===== src/rtl/uart_pkg.sv =====
// Constants and TX state encoding shared by uart_output and the matching uart_input receiver.
package uart_pkg;

    localparam int UART_CLKS_PER_BIT = 4;
    localparam int UART_DATA_BITS    = 8;
    localparam int UART_MSB_FIRST    = 1;

    typedef enum logic [1:0] {
        TX_IDLE  = 2'd0,
        TX_START = 2'd1,
        TX_DATA  = 2'd2,
        TX_STOP  = 2'd3
    } tx_state_t;

endpackage


===== src/rtl/uart_tx_fifo.sv =====
// Synchronous FIFO with push/pop, full/empty and show-ahead read data.
// Used by the UART transmitter and equally usable on the receive side.
module uart_tx_fifo #(
    parameter int DEPTH = 4,
    parameter int WIDTH = 8
) (
    input  logic             clk,
    input  logic             rst,
    input  logic             push,
    input  logic [WIDTH-1:0] push_data,
    input  logic             pop,
    output logic [WIDTH-1:0] pop_data,
    output logic             full,
    output logic             empty
);

    localparam int PTR_W = $clog2(DEPTH);
    localparam logic [PTR_W:0] FULL_COUNT = (PTR_W + 1)'(DEPTH);

    logic [WIDTH-1:0] mem [DEPTH];
    logic [PTR_W-1:0] wr_ptr;
    logic [PTR_W-1:0] rd_ptr;
    logic [PTR_W:0]   count;
    logic             do_push;
    logic             do_pop;

    // A push into a full FIFO is refused even when a pop frees a slot this cycle.
    assign full     = (count == FULL_COUNT);
    assign empty    = (count == '0);
    assign do_push  = push && !full;
    assign do_pop   = pop && !empty;
    assign pop_data = mem[rd_ptr];

    always_ff @(posedge clk) begin
        if (do_push) begin
            mem[wr_ptr] <= push_data;
        end
    end

    always_ff @(posedge clk) begin
        if (rst) begin
            wr_ptr <= '0;
            rd_ptr <= '0;
            count  <= '0;
        end else begin
            if (do_push) begin
                wr_ptr <= wr_ptr + 1'b1;
            end
            if (do_pop) begin
                rd_ptr <= rd_ptr + 1'b1;
            end
            case ({do_push, do_pop})
                2'b10:   count <= count + 1'b1;
                2'b01:   count <= count - 1'b1;
                default: count <= count;
            endcase
        end
    end

endmodule


===== src/rtl/uart_output.sv =====
// UART transmitter: FIFO-buffered bytes serialised as 8N1/8N2 frames on a registered txd.
// txd is registered from the current state, so the line trails the FSM by one clock.
module uart_output
    import uart_pkg::*;
#(
    parameter int CLKS_PER_BIT = UART_CLKS_PER_BIT,
    parameter int STOP_BITS    = 1,
    parameter int MSB_FIRST    = UART_MSB_FIRST,
    parameter int FIFO_DEPTH   = 4
) (
    input  logic       clk,
    input  logic       rst,
    input  logic [7:0] tx_data,
    input  logic       tx_valid,
    output logic       tx_ready,
    output logic       txd,
    output logic       busy
);

    localparam int CNT_W = (CLKS_PER_BIT > 1) ? $clog2(CLKS_PER_BIT) : 1;
    localparam logic [CNT_W-1:0] LAST_CLK  = CNT_W'(CLKS_PER_BIT - 1);
    localparam logic [2:0]       LAST_DATA = 3'(UART_DATA_BITS - 1);
    localparam logic [2:0]       LAST_STOP = 3'(STOP_BITS - 1);
    localparam bit               MSB       = (MSB_FIRST != 0);

    tx_state_t  state;
    logic [CNT_W-1:0] clk_cnt;
    logic [2:0] bit_cnt;
    logic [7:0] shifter;
    logic [7:0] fifo_data;
    logic       fifo_full;
    logic       fifo_empty;
    logic       pop;
    logic       bit_end;
    logic       cur_bit;

    uart_tx_fifo #(
        .DEPTH(FIFO_DEPTH),
        .WIDTH(8)
    ) u_fifo (
        .clk      (clk),
        .rst      (rst),
        .push     (tx_valid),
        .push_data(tx_data),
        .pop      (pop),
        .pop_data (fifo_data),
        .full     (fifo_full),
        .empty    (fifo_empty)
    );

    assign tx_ready = !fifo_full;
    assign busy     = (state != TX_IDLE) || !fifo_empty;
    assign bit_end  = (clk_cnt == LAST_CLK);
    assign cur_bit  = MSB ? shifter[7] : shifter[0];

    // Pop in IDLE, or on the final clock of the last stop bit so frames run back to back.
    assign pop = !fifo_empty &&
                 ((state == TX_IDLE) ||
                  (state == TX_STOP && bit_end && bit_cnt == LAST_STOP));

    always_ff @(posedge clk) begin
        if (rst) begin
            state   <= TX_IDLE;
            clk_cnt <= '0;
            bit_cnt <= '0;
            shifter <= '0;
            txd     <= 1'b1;
        end else begin
            case (state)
                TX_IDLE: begin
                    txd <= 1'b1;
                    if (pop) begin
                        shifter <= fifo_data;
                        clk_cnt <= '0;
                        state   <= TX_START;
                    end
                end
                TX_START: begin
                    txd <= 1'b0;
                    if (bit_end) begin
                        clk_cnt <= '0;
                        bit_cnt <= '0;
                        state   <= TX_DATA;
                    end else begin
                        clk_cnt <= clk_cnt + 1'b1;
                    end
                end
                TX_DATA: begin
                    txd <= cur_bit;
                    if (bit_end) begin
                        clk_cnt <= '0;
                        shifter <= MSB ? {shifter[6:0], 1'b0} : {1'b0, shifter[7:1]};
                        if (bit_cnt == LAST_DATA) begin
                            bit_cnt <= '0;
                            state   <= TX_STOP;
                        end else begin
                            bit_cnt <= bit_cnt + 1'b1;
                        end
                    end else begin
                        clk_cnt <= clk_cnt + 1'b1;
                    end
                end
                TX_STOP: begin
                    txd <= 1'b1;
                    if (bit_end) begin
                        clk_cnt <= '0;
                        if (bit_cnt == LAST_STOP) begin
                            bit_cnt <= '0;
                            if (pop) begin
                                shifter <= fifo_data;
                                state   <= TX_START;
                            end else begin
                                state   <= TX_IDLE;
                            end
                        end else begin
                            bit_cnt <= bit_cnt + 1'b1;
                        end
                    end else begin
                        clk_cnt <= clk_cnt + 1'b1;
                    end
                end
                default: state <= TX_IDLE;
            endcase
        end
    end

endmodule

===== config.mk =====
export PLATFORM = asap7
export DESIGN_NAME = uart_output
export DESIGN_NICKNAME = d
export VERILOG_FILES = /design/src/rtl/uart_pkg.sv /design/src/rtl/uart_tx_fifo.sv /design/src/rtl/uart_output.sv
export SDC_FILE = /design/constraint.sdc
export NUM_CORES = 1
export LEC_CHECK = 0
export ABC_AREA = 1
export BUFFER_PORTS_ARGS = -buffer_cell BUFx2_ASAP7_75t_R
export CORE_MARGIN = 1
export CORE_UTILIZATION = 61
export CORNER = WC
export CTS_CLUSTER_DIAMETER = 30
export DETAILED_ROUTE_END_ITERATION = 10
export PLACE_DENSITY_LB_ADDON = 0.05
export SYNTH_ARGS = -nofsm -noshare
export SYNTH_HDL_FRONTEND = slang
export SYNTH_SLANG_ARGS = --single-unit

===== constraint.sdc =====
# times in ps, capacitances in fF
create_clock -name clk -period 550 [get_ports clk]
set_input_delay 110 -clock clk [delete_from_list [all_inputs] [get_ports clk]]
set_output_delay 110 -clock clk [all_outputs]
set_load 1 [all_outputs]

==> results_dict.tcl, run 1 <==
set metrics [dict create \
    status "completed" \
    grt_max_degree 18 \
    synth.most_common_cell "DFFHQNx1" \
    gp_congestion 0.549 \
    fin_crit_ps 480 \
    avgSynthCellArea_um2 0.129 \
    first_iter_violations 61 \
    r2r_cells 8 \
    p_clk_share_pct 15.0 \
    clock_latency_ps 94 \
    reg2reg_from "u_fifo.count[0]" \
    worst-setup-path-type "reg2out" \
    synth_top_area_share_pct 39.6 \
    synth_top_area_cell "DFFHQNx1" \
    tns_ps 0 \
    seq_area_um2 16.6 \
    sw_frac_of_total_pct 37.2 \
    hold_viol_final 0 \
    whs_path_depth 2 \
    yosysWarnings 1 \
    synth_cells 326 \
    period_share_pct 87.3 \
    synth-async-reset-ratio_pct 0 \
    start_util_pct 62.7 \
    cts_sinks 57 \
    synth_common_cells "57 x DFFHQNx1, 51 x AO21x1, 36 x NAND2x1" \
    cts_buffer_depth 2 \
    ys_top_cells_by_area "DFFHQNx1 40%, AO21x1 11%, NAND2x1 7.5%, NOR2x1 6.5%, AOI21x1 5.3%" \
    cts_tree "built" \
    grt-ovfl-total 0 \
    synth-seq-cells 57 \
    drtAntennaViolNets 0 \
    placementRows 30 \
    seqPwrFrac_pct 38.6 \
    cp_slowest_cell "DFFHQNx1" \
    die-area_um2 106 \
    setup_viol 0 \
    drc 0 \
    antennaDiodeCount 0 \
    nets 349 \
    ys_types 27 \
    cts-root-buf "BUFx2" \
    hpwl_um 443 \
    syn_area_um2 42.0 \
    crit_fanout 4 \
    coreArea_um2 66.9 \
    wl_um 627 \
    via_count 2573 \
    skew_ps 9.83 \
    hold_buffers 0 \
    rsz0062_at_grt "no" \
    p_int_uw 324 \
    viasPerCell 6.38 \
    cts_made_buffers 9 \
    rrSetupSlack_ps 71 \
    crit_arrival_ps 370 \
    grt_pass1_wl_um 1090 \
    grtUsageTotal_pct 7.94 \
    switchingPower_uw 193 \
    die_w_um 10.3 \
    slew_headroom_pct 31.7 \
    drv_slew 0 \
    die_h_um 10.3 \
    cts_setup_buffers 0 \
    p_per_area_nw_per_um2 11500 \
    ys.flop_type "DFFHQNx1" \
    post_drt_wl_per_cell_um 1.56 \
    multi_input_area_um2 22.2 \
    ios 14 \
    worst_setup_path_start_kind "register" \
    fillers 374 \
    max_freq_ghz 2.08 \
    power_frac_comb_pct 46.5 \
    path_cells "NAND2x2, NOR2x1, NAND2x1, BUFx2" \
    dr.pass1.iters 4 \
    r2r-end "u_fifo.mem[0][7]" \
    crit_path_end_kind "output pin" \
    hold_ws_ps 47.8 \
    hold_end "u_fifo.mem[3][5]" \
    syn-num-nets 337 \
    first_global_vias 2408 \
    leakage_uw 0.496 \
    hold_path_class "in2reg" \
    drive_above_1_share_pct 25.7 \
    clk_pin_slew_ps 50 \
    ctsHtreeMaxLevel 3 \
    ir_drop_uv 2250 \
    ys_seq_area_share_pct 39.6 \
    crit_path_max_incr_delay_ps 115 \
    port_buffers 13 \
    cp.required_ps 440 \
    maxCapViolCount 0 \
    cts_resized 0 \
    tightest_slew_ps 218 \
    areaGrowthSynthToFinish_pct 6.98 \
    hp-start "tx_data[5]" \
]
-- kinds of logic (layout without fill, tap and decap cells) --
logic type	Yosys count	in the layout	synth area share, %
flip-flops	57	57	39.6
AO/OA/AOI/OAI	108	108	26.5
buffers and inverters	42	59	7.47
XOR/XNOR	1	1	0.382
AND/OR/NAND/NOR	118	118	26.1
-- worst max path at each step --
stage,start,end,cells after the start
finish,u_fifo.count[0],busy,4
global route,u_fifo.count[0],busy,4
CTS,u_fifo.count[0],busy,4
detailed placement,u_fifo.count[0],u_fifo.mem[0][1],8
global placement,u_fifo.count[0],u_fifo.mem[2][0],8
floorplan,u_fifo.count[0],u_fifo.mem[2][5],10
-- metal layers --
layer  vias to the layer above  GRT usage [%]  wire length, um
M4                          23           2.92               40
M1                        1101              -                -
M7                           -              0                0
M5                           0           2.76               16
M3                          89           14.4              285
M2                        1360           18.9              284
M6                           0              0                0
-- layout by cell type, fill, tap and decap left out, drive strengths merged --
cell    count
OAI22       7
OA211       2
NAND2      39
OA21       17
OR3         6
OAI21      11
INV        29
AOI21      19
NOR2       36
XOR2        1
AOI211      1
BUF        30
AO21       51
AND2       21
DFFHQN     57
OR2         2
AND3       13
NOR3        1
-- registers in the layout, indices dropped and copies added, names as in the netlist, named ones only --
| name | cells |
|---|---|
| u_fifo.wr_ptr | 2 |
| state | 2 |
| shifter | 8 |
| u_fifo.mem | 32 |
| u_fifo.count | 3 |
| clk_cnt | 2 |
| txd | 1 |
| bit_cnt | 3 |
| u_fifo.rd_ptr | 2 |
-- power by group through the flow --
stage          combinational [uW]  clock (uW)  sequential [uW]
2_1_floorplan                 225           0              200
4_1_cts                       241        78.5              200
6_report                      240        77.4              200
3_3_place_gp                  239           0              204
3_5_place_dp                  240           0              204
5_1_grt                       254        82.2              203
-- layout make-up --
| type | instances | share of cell area (%) |
|---|---|---|
| clock buffer | 14 | 3.57 |
| clock inverter | 2 | 0.389 |
| inverter | 27 | 3.05 |
| multi-input combinational | 227 | 49.5 |
| sequential | 57 | 37.0 |
| tap | 60 | 3.89 |
| timing repair buffer | 16 | 2.60 |
-- worst max-delay path, delay by kind of cell, from the launching register on --
| family | cells | cell delay (ps) |
|---|---|---|
| flip-flops | 1 | 115 |
| buffers and inverters | 1 | 36 |
| AND/OR/NAND/NOR | 3 | 124 |
-- metrics by stage --
stage	util (%)	setup slack, ps	cell area [um2]	std cells	total power (uW)
after floorplan	-	129	42.0	326	425
after global placement	64.5	86.3	43.1	387	443
after detailed placement	64.5	83.2	43.1	387	445
after CTS	67.1	67.3	44.9	403	520
after global routing	67.1	47.2	44.9	403	538
final	67.1	69.8	44.9	403	517
No activity file was read; power rests on OpenSTA's default activity.
==> run 2: changes to the inputs <==
==> config.mk (replaced) <==
export PLATFORM = asap7
export DESIGN_NAME = uart_output
export DESIGN_NICKNAME = d
export VERILOG_FILES = /design/src/rtl/uart_pkg.sv /design/src/rtl/uart_tx_fifo.sv /design/src/rtl/uart_output.sv
export SDC_FILE = /design/constraint.sdc
export NUM_CORES = 1
export LEC_CHECK = 0
export CORE_MARGIN = 1
export CORE_UTILIZATION = 63
export CORNER = WC
export CTS_CLUSTER_DIAMETER = 30
export DETAILED_ROUTE_END_ITERATION = 10
export DONT_BUFFER_PORTS = 1
export PLACE_DENSITY = 0.86
export SYNTH_ARGS = -nofsm -noshare
export SYNTH_HDL_FRONTEND = slang
export SYNTH_SLANG_ARGS = --single-unit
==> results_dict.tcl, run 2 <==
set metrics [dict create \
    start_util_pct 65.8 \
    finalPower_uw 353 \
    grt_pass1_wl_um 1020 \
    coreArea_um2 63.0 \
    max_freq_ghz 2.18 \
    fillers 322 \
    hold_viol_final 0 \
    wl_um 608 \
    synth-seq-cells 57 \
    largest-register "u_fifo.mem" \
    placementRows 29 \
    antennaDiodeCount 0 \
    synth_common_cells "57 x DFFHQNx1, 38 x AO21x1, 36 x INVx1, 36 x NOR2x1, 27 x OA211x2" \
    cts_made_buffers 9 \
    p_per_area_nw_per_um2 8310 \
    die-area_um2 102 \
    dr.pass1.iters 4 \
    rsz0062_at_grt "no" \
    die_w_um 10.1 \
    maxCapViolCount 0 \
    drive_above_1_share_pct 25.9 \
    areaGrowthSynthToFinish_pct 2.35 \
    crit_fanout 16 \
    synth_cells 323 \
    ys_seq_area_share_pct 40.1 \
    synth.most_common_cell "DFFHQNx1" \
    crit_arrival_ps 545 \
    synth_comb_area_leader "simple AND/OR/NAND/NOR gates" \
    worst_setup_path_start_kind "register" \
    ys_top_cells_by_area "DFFHQNx1 40%, AO21x1 8.0%, NOR2x1 7.6%, OA211x2 7.6%, NAND2x1 4.9%" \
    worst_slack_ps 91.6 \
    drv_slew 0 \
    cts_buffer_depth 2 \
    grtUsageTotal_pct 7.78 \
    skew_ps 8.91 \
    m2Wirelength_um 241 \
    clk_pin_slew_ps 50 \
    crit_path_end_kind "register" \
    multi_input_area_um2 20.3 \
    syn_area_um2 41.5 \
    ys.flop_type "DFFHQNx1" \
    setup_viol 0 \
    synth_top_area_share_pct 40.1 \
    dp_slack_ps 103 \
    ir_drop_uv 2030 \
    ctsHtreeMaxLevel 3 \
    rrSetupSlack_ps 92 \
    synth-async-reset-ratio_pct 0 \
    seq_area_um2 16.6 \
    grt_max_degree 33 \
    ys_types 29 \
    grt-ovfl-total 0 \
    hold_ws_ps 15.2 \
    wl_m3_um 284 \
    port_buffers 0 \
    reg_top3 "u_fifo.mem (32), shifter (8)" \
    status "completed" \
    crit_path_max_incr_delay_ps 134 \
    ios 14 \
    path_cells "NAND2x1, OA21x2, AND3x1, NOR2x1, AO21x1" \
    slew_headroom_pct 32.5 \
    yosysWarnings 1 \
    cts_setup_buffers 0 \
    clock_latency_ps 93 \
    leakage_uw 0.498 \
    first_global_vias 2373 \
    yosys.area_share.adder_pct 0 \
    wl_m4_um 61 \
    worst-setup-path-type "reg2reg" \
    post_drt_wl_per_cell_um 1.62 \
    final_common_cell "DFFHQNx1" \
    fin_crit_ps 458 \
    nets 323 \
    cts_sinks 57 \
    via_count 2545 \
    viasPerCell 6.79 \
    drtAntennaViolNets 0 \
    cts-root-buf "BUFx2" \
    largest_register_ffs 32 \
    final_cell_mix "56 x DFFHQNx1, 38 x AO21x1, 36 x INVx1, 36 x NOR2x1, 27 x OA211x2" \
    post-route-util_pct 67.4 \
    avgSynthCellArea_um2 0.128 \
    hold_path_class "in2reg" \
    drc 0 \
    gp_congestion 0.538 \
    synth_compound_area_share_pct 21.6 \
    synthXorXnorAreaFrac_pct 2.36 \
    tns_ps 0 \
    synth_top_area_cell "DFFHQNx1" \
    cts_tree "built" \
    yosys.area_share.simple_pct 24.9 \
    die_h_um 10.1 \
    cp_slowest_cell "AND3x1" \
    tightest_slew_ps 216 \
    hpwl_um 434 \
    period_share_pct 83.4 \
    first_iter_violations 69 \
    syn-num-nets 334 \
    cp.required_ps 636 \
]
run 2: cell count changes in the layout (fill, tap and decap cells not counted), moves of 5 or more:
cell	change
AOI21x1	-15
OR3x1	+6
AO21x1	-13
OAI21x1	-7
NOR2x2	-5
BUFx2	-13
INVx1	+14
OA211x2	+25
NOR2x1	+5
AND4x1	+8
OAI22x1	-7
AND2x2	-13
NAND2x1	-13
run 2: path summary, 6_finish.rpt:
check / startpoint / end / cells past startpoint
worst max-delay path: u_fifo.count[0] / u_fifo.mem[0][2] / 5
worst min-delay path: tx_data[6] / u_fifo.mem[1][6] / 1
worst max register to register: u_fifo.count[0] / u_fifo.mem[0][2] / 5
worst min register to register: u_fifo.mem[3][2] / u_fifo.mem[3][2] / 2
run 2: cell families (layout without fill, tap and decap cells):
kind of cell,after synthesis,count (layout)
AO/OA/AOI/OAI,88,88
XOR/XNOR,6,6
flip-flops,57,57
buffers and inverters,63,57
AND/OR/NAND/NOR,109,109
run 2: per-layer routing:
metal  vias up  share of wire, %  track usage [%]
M7           -                 0                0
M6           0                 0                0
M5           0               3.5             3.30
M4          22                10             2.39
M3         112                47             14.5
M2        1356                40             18.0
M1        1055                 -                -
run 2: repair_timing:
item	4_1_cts	5_1_grt
endpoints found under the hold margin	4	0
gates resized for setup	0	0
hold buffers	2	0
run 2: cell type report:
type,count,share of cell area [%]
clock inverter,2,0.344
inverter,36,3.71
timing repair buffer,5,0.962
multi-input combinational,203,47.7
clock buffer,14,4.09
sequential,57,39.2
tap,58,3.98
run 2: power breakdown:
group | internal, uW | switching, uW | leakage, uW
sequential | 142 | 23.6 | 0.163
combinational | 60.8 | 44.8 | 0.303
clock | 45.2 | 35.9 | 0.0328
total | 248 | 104 | 0.498
run 2: through the flow:
stage / std cells / cell area (um2)
final: 375 / 42.4
after global routing: 375 / 42.4
after CTS: 375 / 42.4
after detailed placement: 357 / 40.4
after global placement: 357 / 40.4
after floorplan: 323 / 41.5
run 2: critical path, delay by kind of cell (launching register included):
family	cells	cell delay, ps
AND/OR/NAND/NOR	3	217
flip-flops	1	121
AO/OA/AOI/OAI	2	113
==> run 3: changes to the inputs <==
--- a/config.mk
+++ b/config.mk
@@ -6,12 +6,12 @@
 export NUM_CORES = 1
 export LEC_CHECK = 0
 export CORE_MARGIN = 1
-export CORE_UTILIZATION = 63
+export CORE_UTILIZATION = 57
 export CORNER = WC
 export CTS_CLUSTER_DIAMETER = 30
 export DETAILED_ROUTE_END_ITERATION = 10
 export DONT_BUFFER_PORTS = 1
-export PLACE_DENSITY = 0.86
+export PLACE_DENSITY = 0.83
 export SYNTH_ARGS = -nofsm -noshare
 export SYNTH_HDL_FRONTEND = slang
 export SYNTH_SLANG_ARGS = --single-unit
==> constraint.sdc (replaced) <==
# times in ps, capacitances in fF
create_clock -name clk -period 370 [get_ports clk]
set_input_delay 74 -clock clk [delete_from_list [all_inputs] [get_ports clk]]
set_output_delay 74 -clock clk [all_outputs]
set_load 1 [all_outputs]
==> results_dict.tcl, run 3 (synthesis gave the netlist of run 2 again) <==
set metrics [dict create \
    setup_viol 46 \
    clk_pin_slew_ps 52 \
    cts_made_buffers 9 \
    hold_path_class "in2reg" \
    port_buffers 0 \
    die_h_um 10.5 \
    status "complete, but fails checks" \
    die_w_um 10.5 \
    leakage_uw 0.683 \
    crit_fanout 3 \
    p_per_area_nw_per_um2 11800 \
    reg_top3 "u_fifo.mem (32), shifter (8)" \
    rrSetupSlack_ps -44 \
    reg2reg_from "state[1]" \
    ctsHtreeMaxLevel 3 \
    grtUsageTotal_pct 7.82 \
    cp.required_ps 443 \
    first_global_vias 2603 \
    viasPerCell 6.91 \
    crit_path_end_kind "register" \
    drv_slew 0 \
    slew_headroom_pct 30.3 \
    path_delay_family "flip-flops" \
    final_cell_count_no_fill 439 \
    tightest_slew_ps 223 \
    grt_pass1_wl_um 1120 \
    start_util_pct 58.4 \
    nets 383 \
    gp_congestion 0.514 \
    rsz0062_at_grt "yes" \
    crit_start "state[1]" \
    period_share_pct 112 \
    setup.worst_path.end "u_fifo.count[2]" \
    dpl.cell_count 392 \
    fillers 269 \
    drtAntennaViolNets 0 \
    hpwl_um 460 \
    final_common_cell "DFFHQNx1" \
    whs_path_depth 2 \
    worst-setup-path-type "reg2reg" \
    placementRows 31 \
    finalPower_uw 593 \
    via_count 3034 \
    cp_slowest_cell "DFFHQNx1" \
    coreArea_um2 71.0 \
    cts-root-buf "BUFx2" \
    dp_slack_ps -27.9 \
    violations "negative setup slack" \
    final_cell_mix "56 x DFFHQNx1, 45 x BUFx2, 38 x AO21x1" \
    ir_drop_uv 3100 \
    worst_slack_ps -44.5 \
    fin_crit_ps 414 \
    cts_sinks 57 \
    r2r-end "u_fifo.count[2]" \
    worst-path-stages 7 \
    r2r_cells 7 \
    cts_buffer_depth 2 \
    grt-ovfl-total 0 \
    drc 0 \
    crit_arrival_ps 487 \
    largest_register_ffs 32 \
    worst_setup_path_start_kind "register" \
    grt_max_degree 33 \
    clock_latency_ps 96 \
    dr.pass1.iters 3 \
    skew_ps 9.77 \
    first_iter_violations 88 \
    drive_above_1_share_pct 43.8 \
    largest-register "u_fifo.mem" \
    crit_path_max_incr_delay_ps 114 \
    max_freq_ghz 2.41 \
    cts_tree "built" \
    worst-path-buf-inv 2 \
    hold_viol_final 0 \
    path_cells "BUFx3, OR4x1, BUFx3, OAI21x1, OR4x1, XNOR2x1, OA211x2" \
    maxCapViolCount 0 \
    die-area_um2 111 \
    hold_ws_ps 8.15 \
    post_drt_wl_per_cell_um 1.94 \
    wl_um 852 \
    ios 14 \
    areaGrowthSynthToFinish_pct 21.6 \
    antennaDiodeCount 0 \
]
run 3: cell types whose count changed in the layout (fill, tap and decap cells not counted), moves of 3 or more:
cell | previous run | this run
AND3x4 | 0 | 3
NOR2x1 | 36 | 21
AND3x1 | 13 | 9
BUFx2 | 13 | 45
BUFx3 | 0 | 14
BUFx12f | 0 | 4
BUFx6f | 0 | 9
NOR2x2 | 0 | 15
run 3: where the power goes:
group	leakage (uW)	total [uW]	internal, uW	switching, uW
combinational	0.483	219	123	95.0
clock	0.0375	132	74.4	57.5
sequential	0.163	242	211	31.0
total	0.683	593	408	184
run 3: per-stage QoR:
step | TNS (ps) | area, um2 | util [%]
after CTS | -375 | 46.3 | 65.3
after floorplan | -72.4 | 41.4 | -
after global placement | -136 | 43.1 | 60.7
after global routing | -1018 | 50.4 | 71.0
after detailed placement | -222 | 43.1 | 60.7
final | -627 | 50.4 | 71.0
run 3: cell type report:
type | instances | area (um2) | area share [%]
sequential | 57 | 16.6 | 33.0
clock buffer | 12 | 1.74 | 3.44
tap | 62 | 1.81 | 3.59
clock inverter | 4 | 0.321 | 0.636
timing repair buffer | 64 | 6.33 | 12.6
multi-input combinational | 204 | 22.0 | 43.6
inverter | 36 | 1.60 | 3.18
run 3: worst min path at each step:
stage               startpoint          endpoint  slack [ps]
floorplan           tx_data[5]  u_fifo.mem[0][5]          87
global placement           rst        clk_cnt[1]          66
detailed placement         rst        bit_cnt[2]          67
CTS                        rst   u_fifo.count[1]         0.4
global route        tx_data[3]  u_fifo.mem[1][3]          -3
finish              tx_data[1]  u_fifo.mem[1][1]           8
run 3: repair_timing:
item                       4_1_cts  5_1_grt
pin swaps                        1       16
gates resized for setup          3       63
hold endpoints to repair        37        5
setup endpoints to repair       15       49
setup buffers                    5       12
gates cloned                     0        4
hold buffers                     9        1
run 3: metal layers:
layer  GRT usage [%]  vias to the layer above  part of all wire [%]  wire [um]
M7                 0                        -                     0          0
M6                 0                        0                     0          0
M5              3.21                        0                   2.9         25
M4              2.06                       25                   8.8         75
M3              15.3                      186                    52        446
M2              17.6                     1646                    36        304
M1                 -                     1177                     -          -
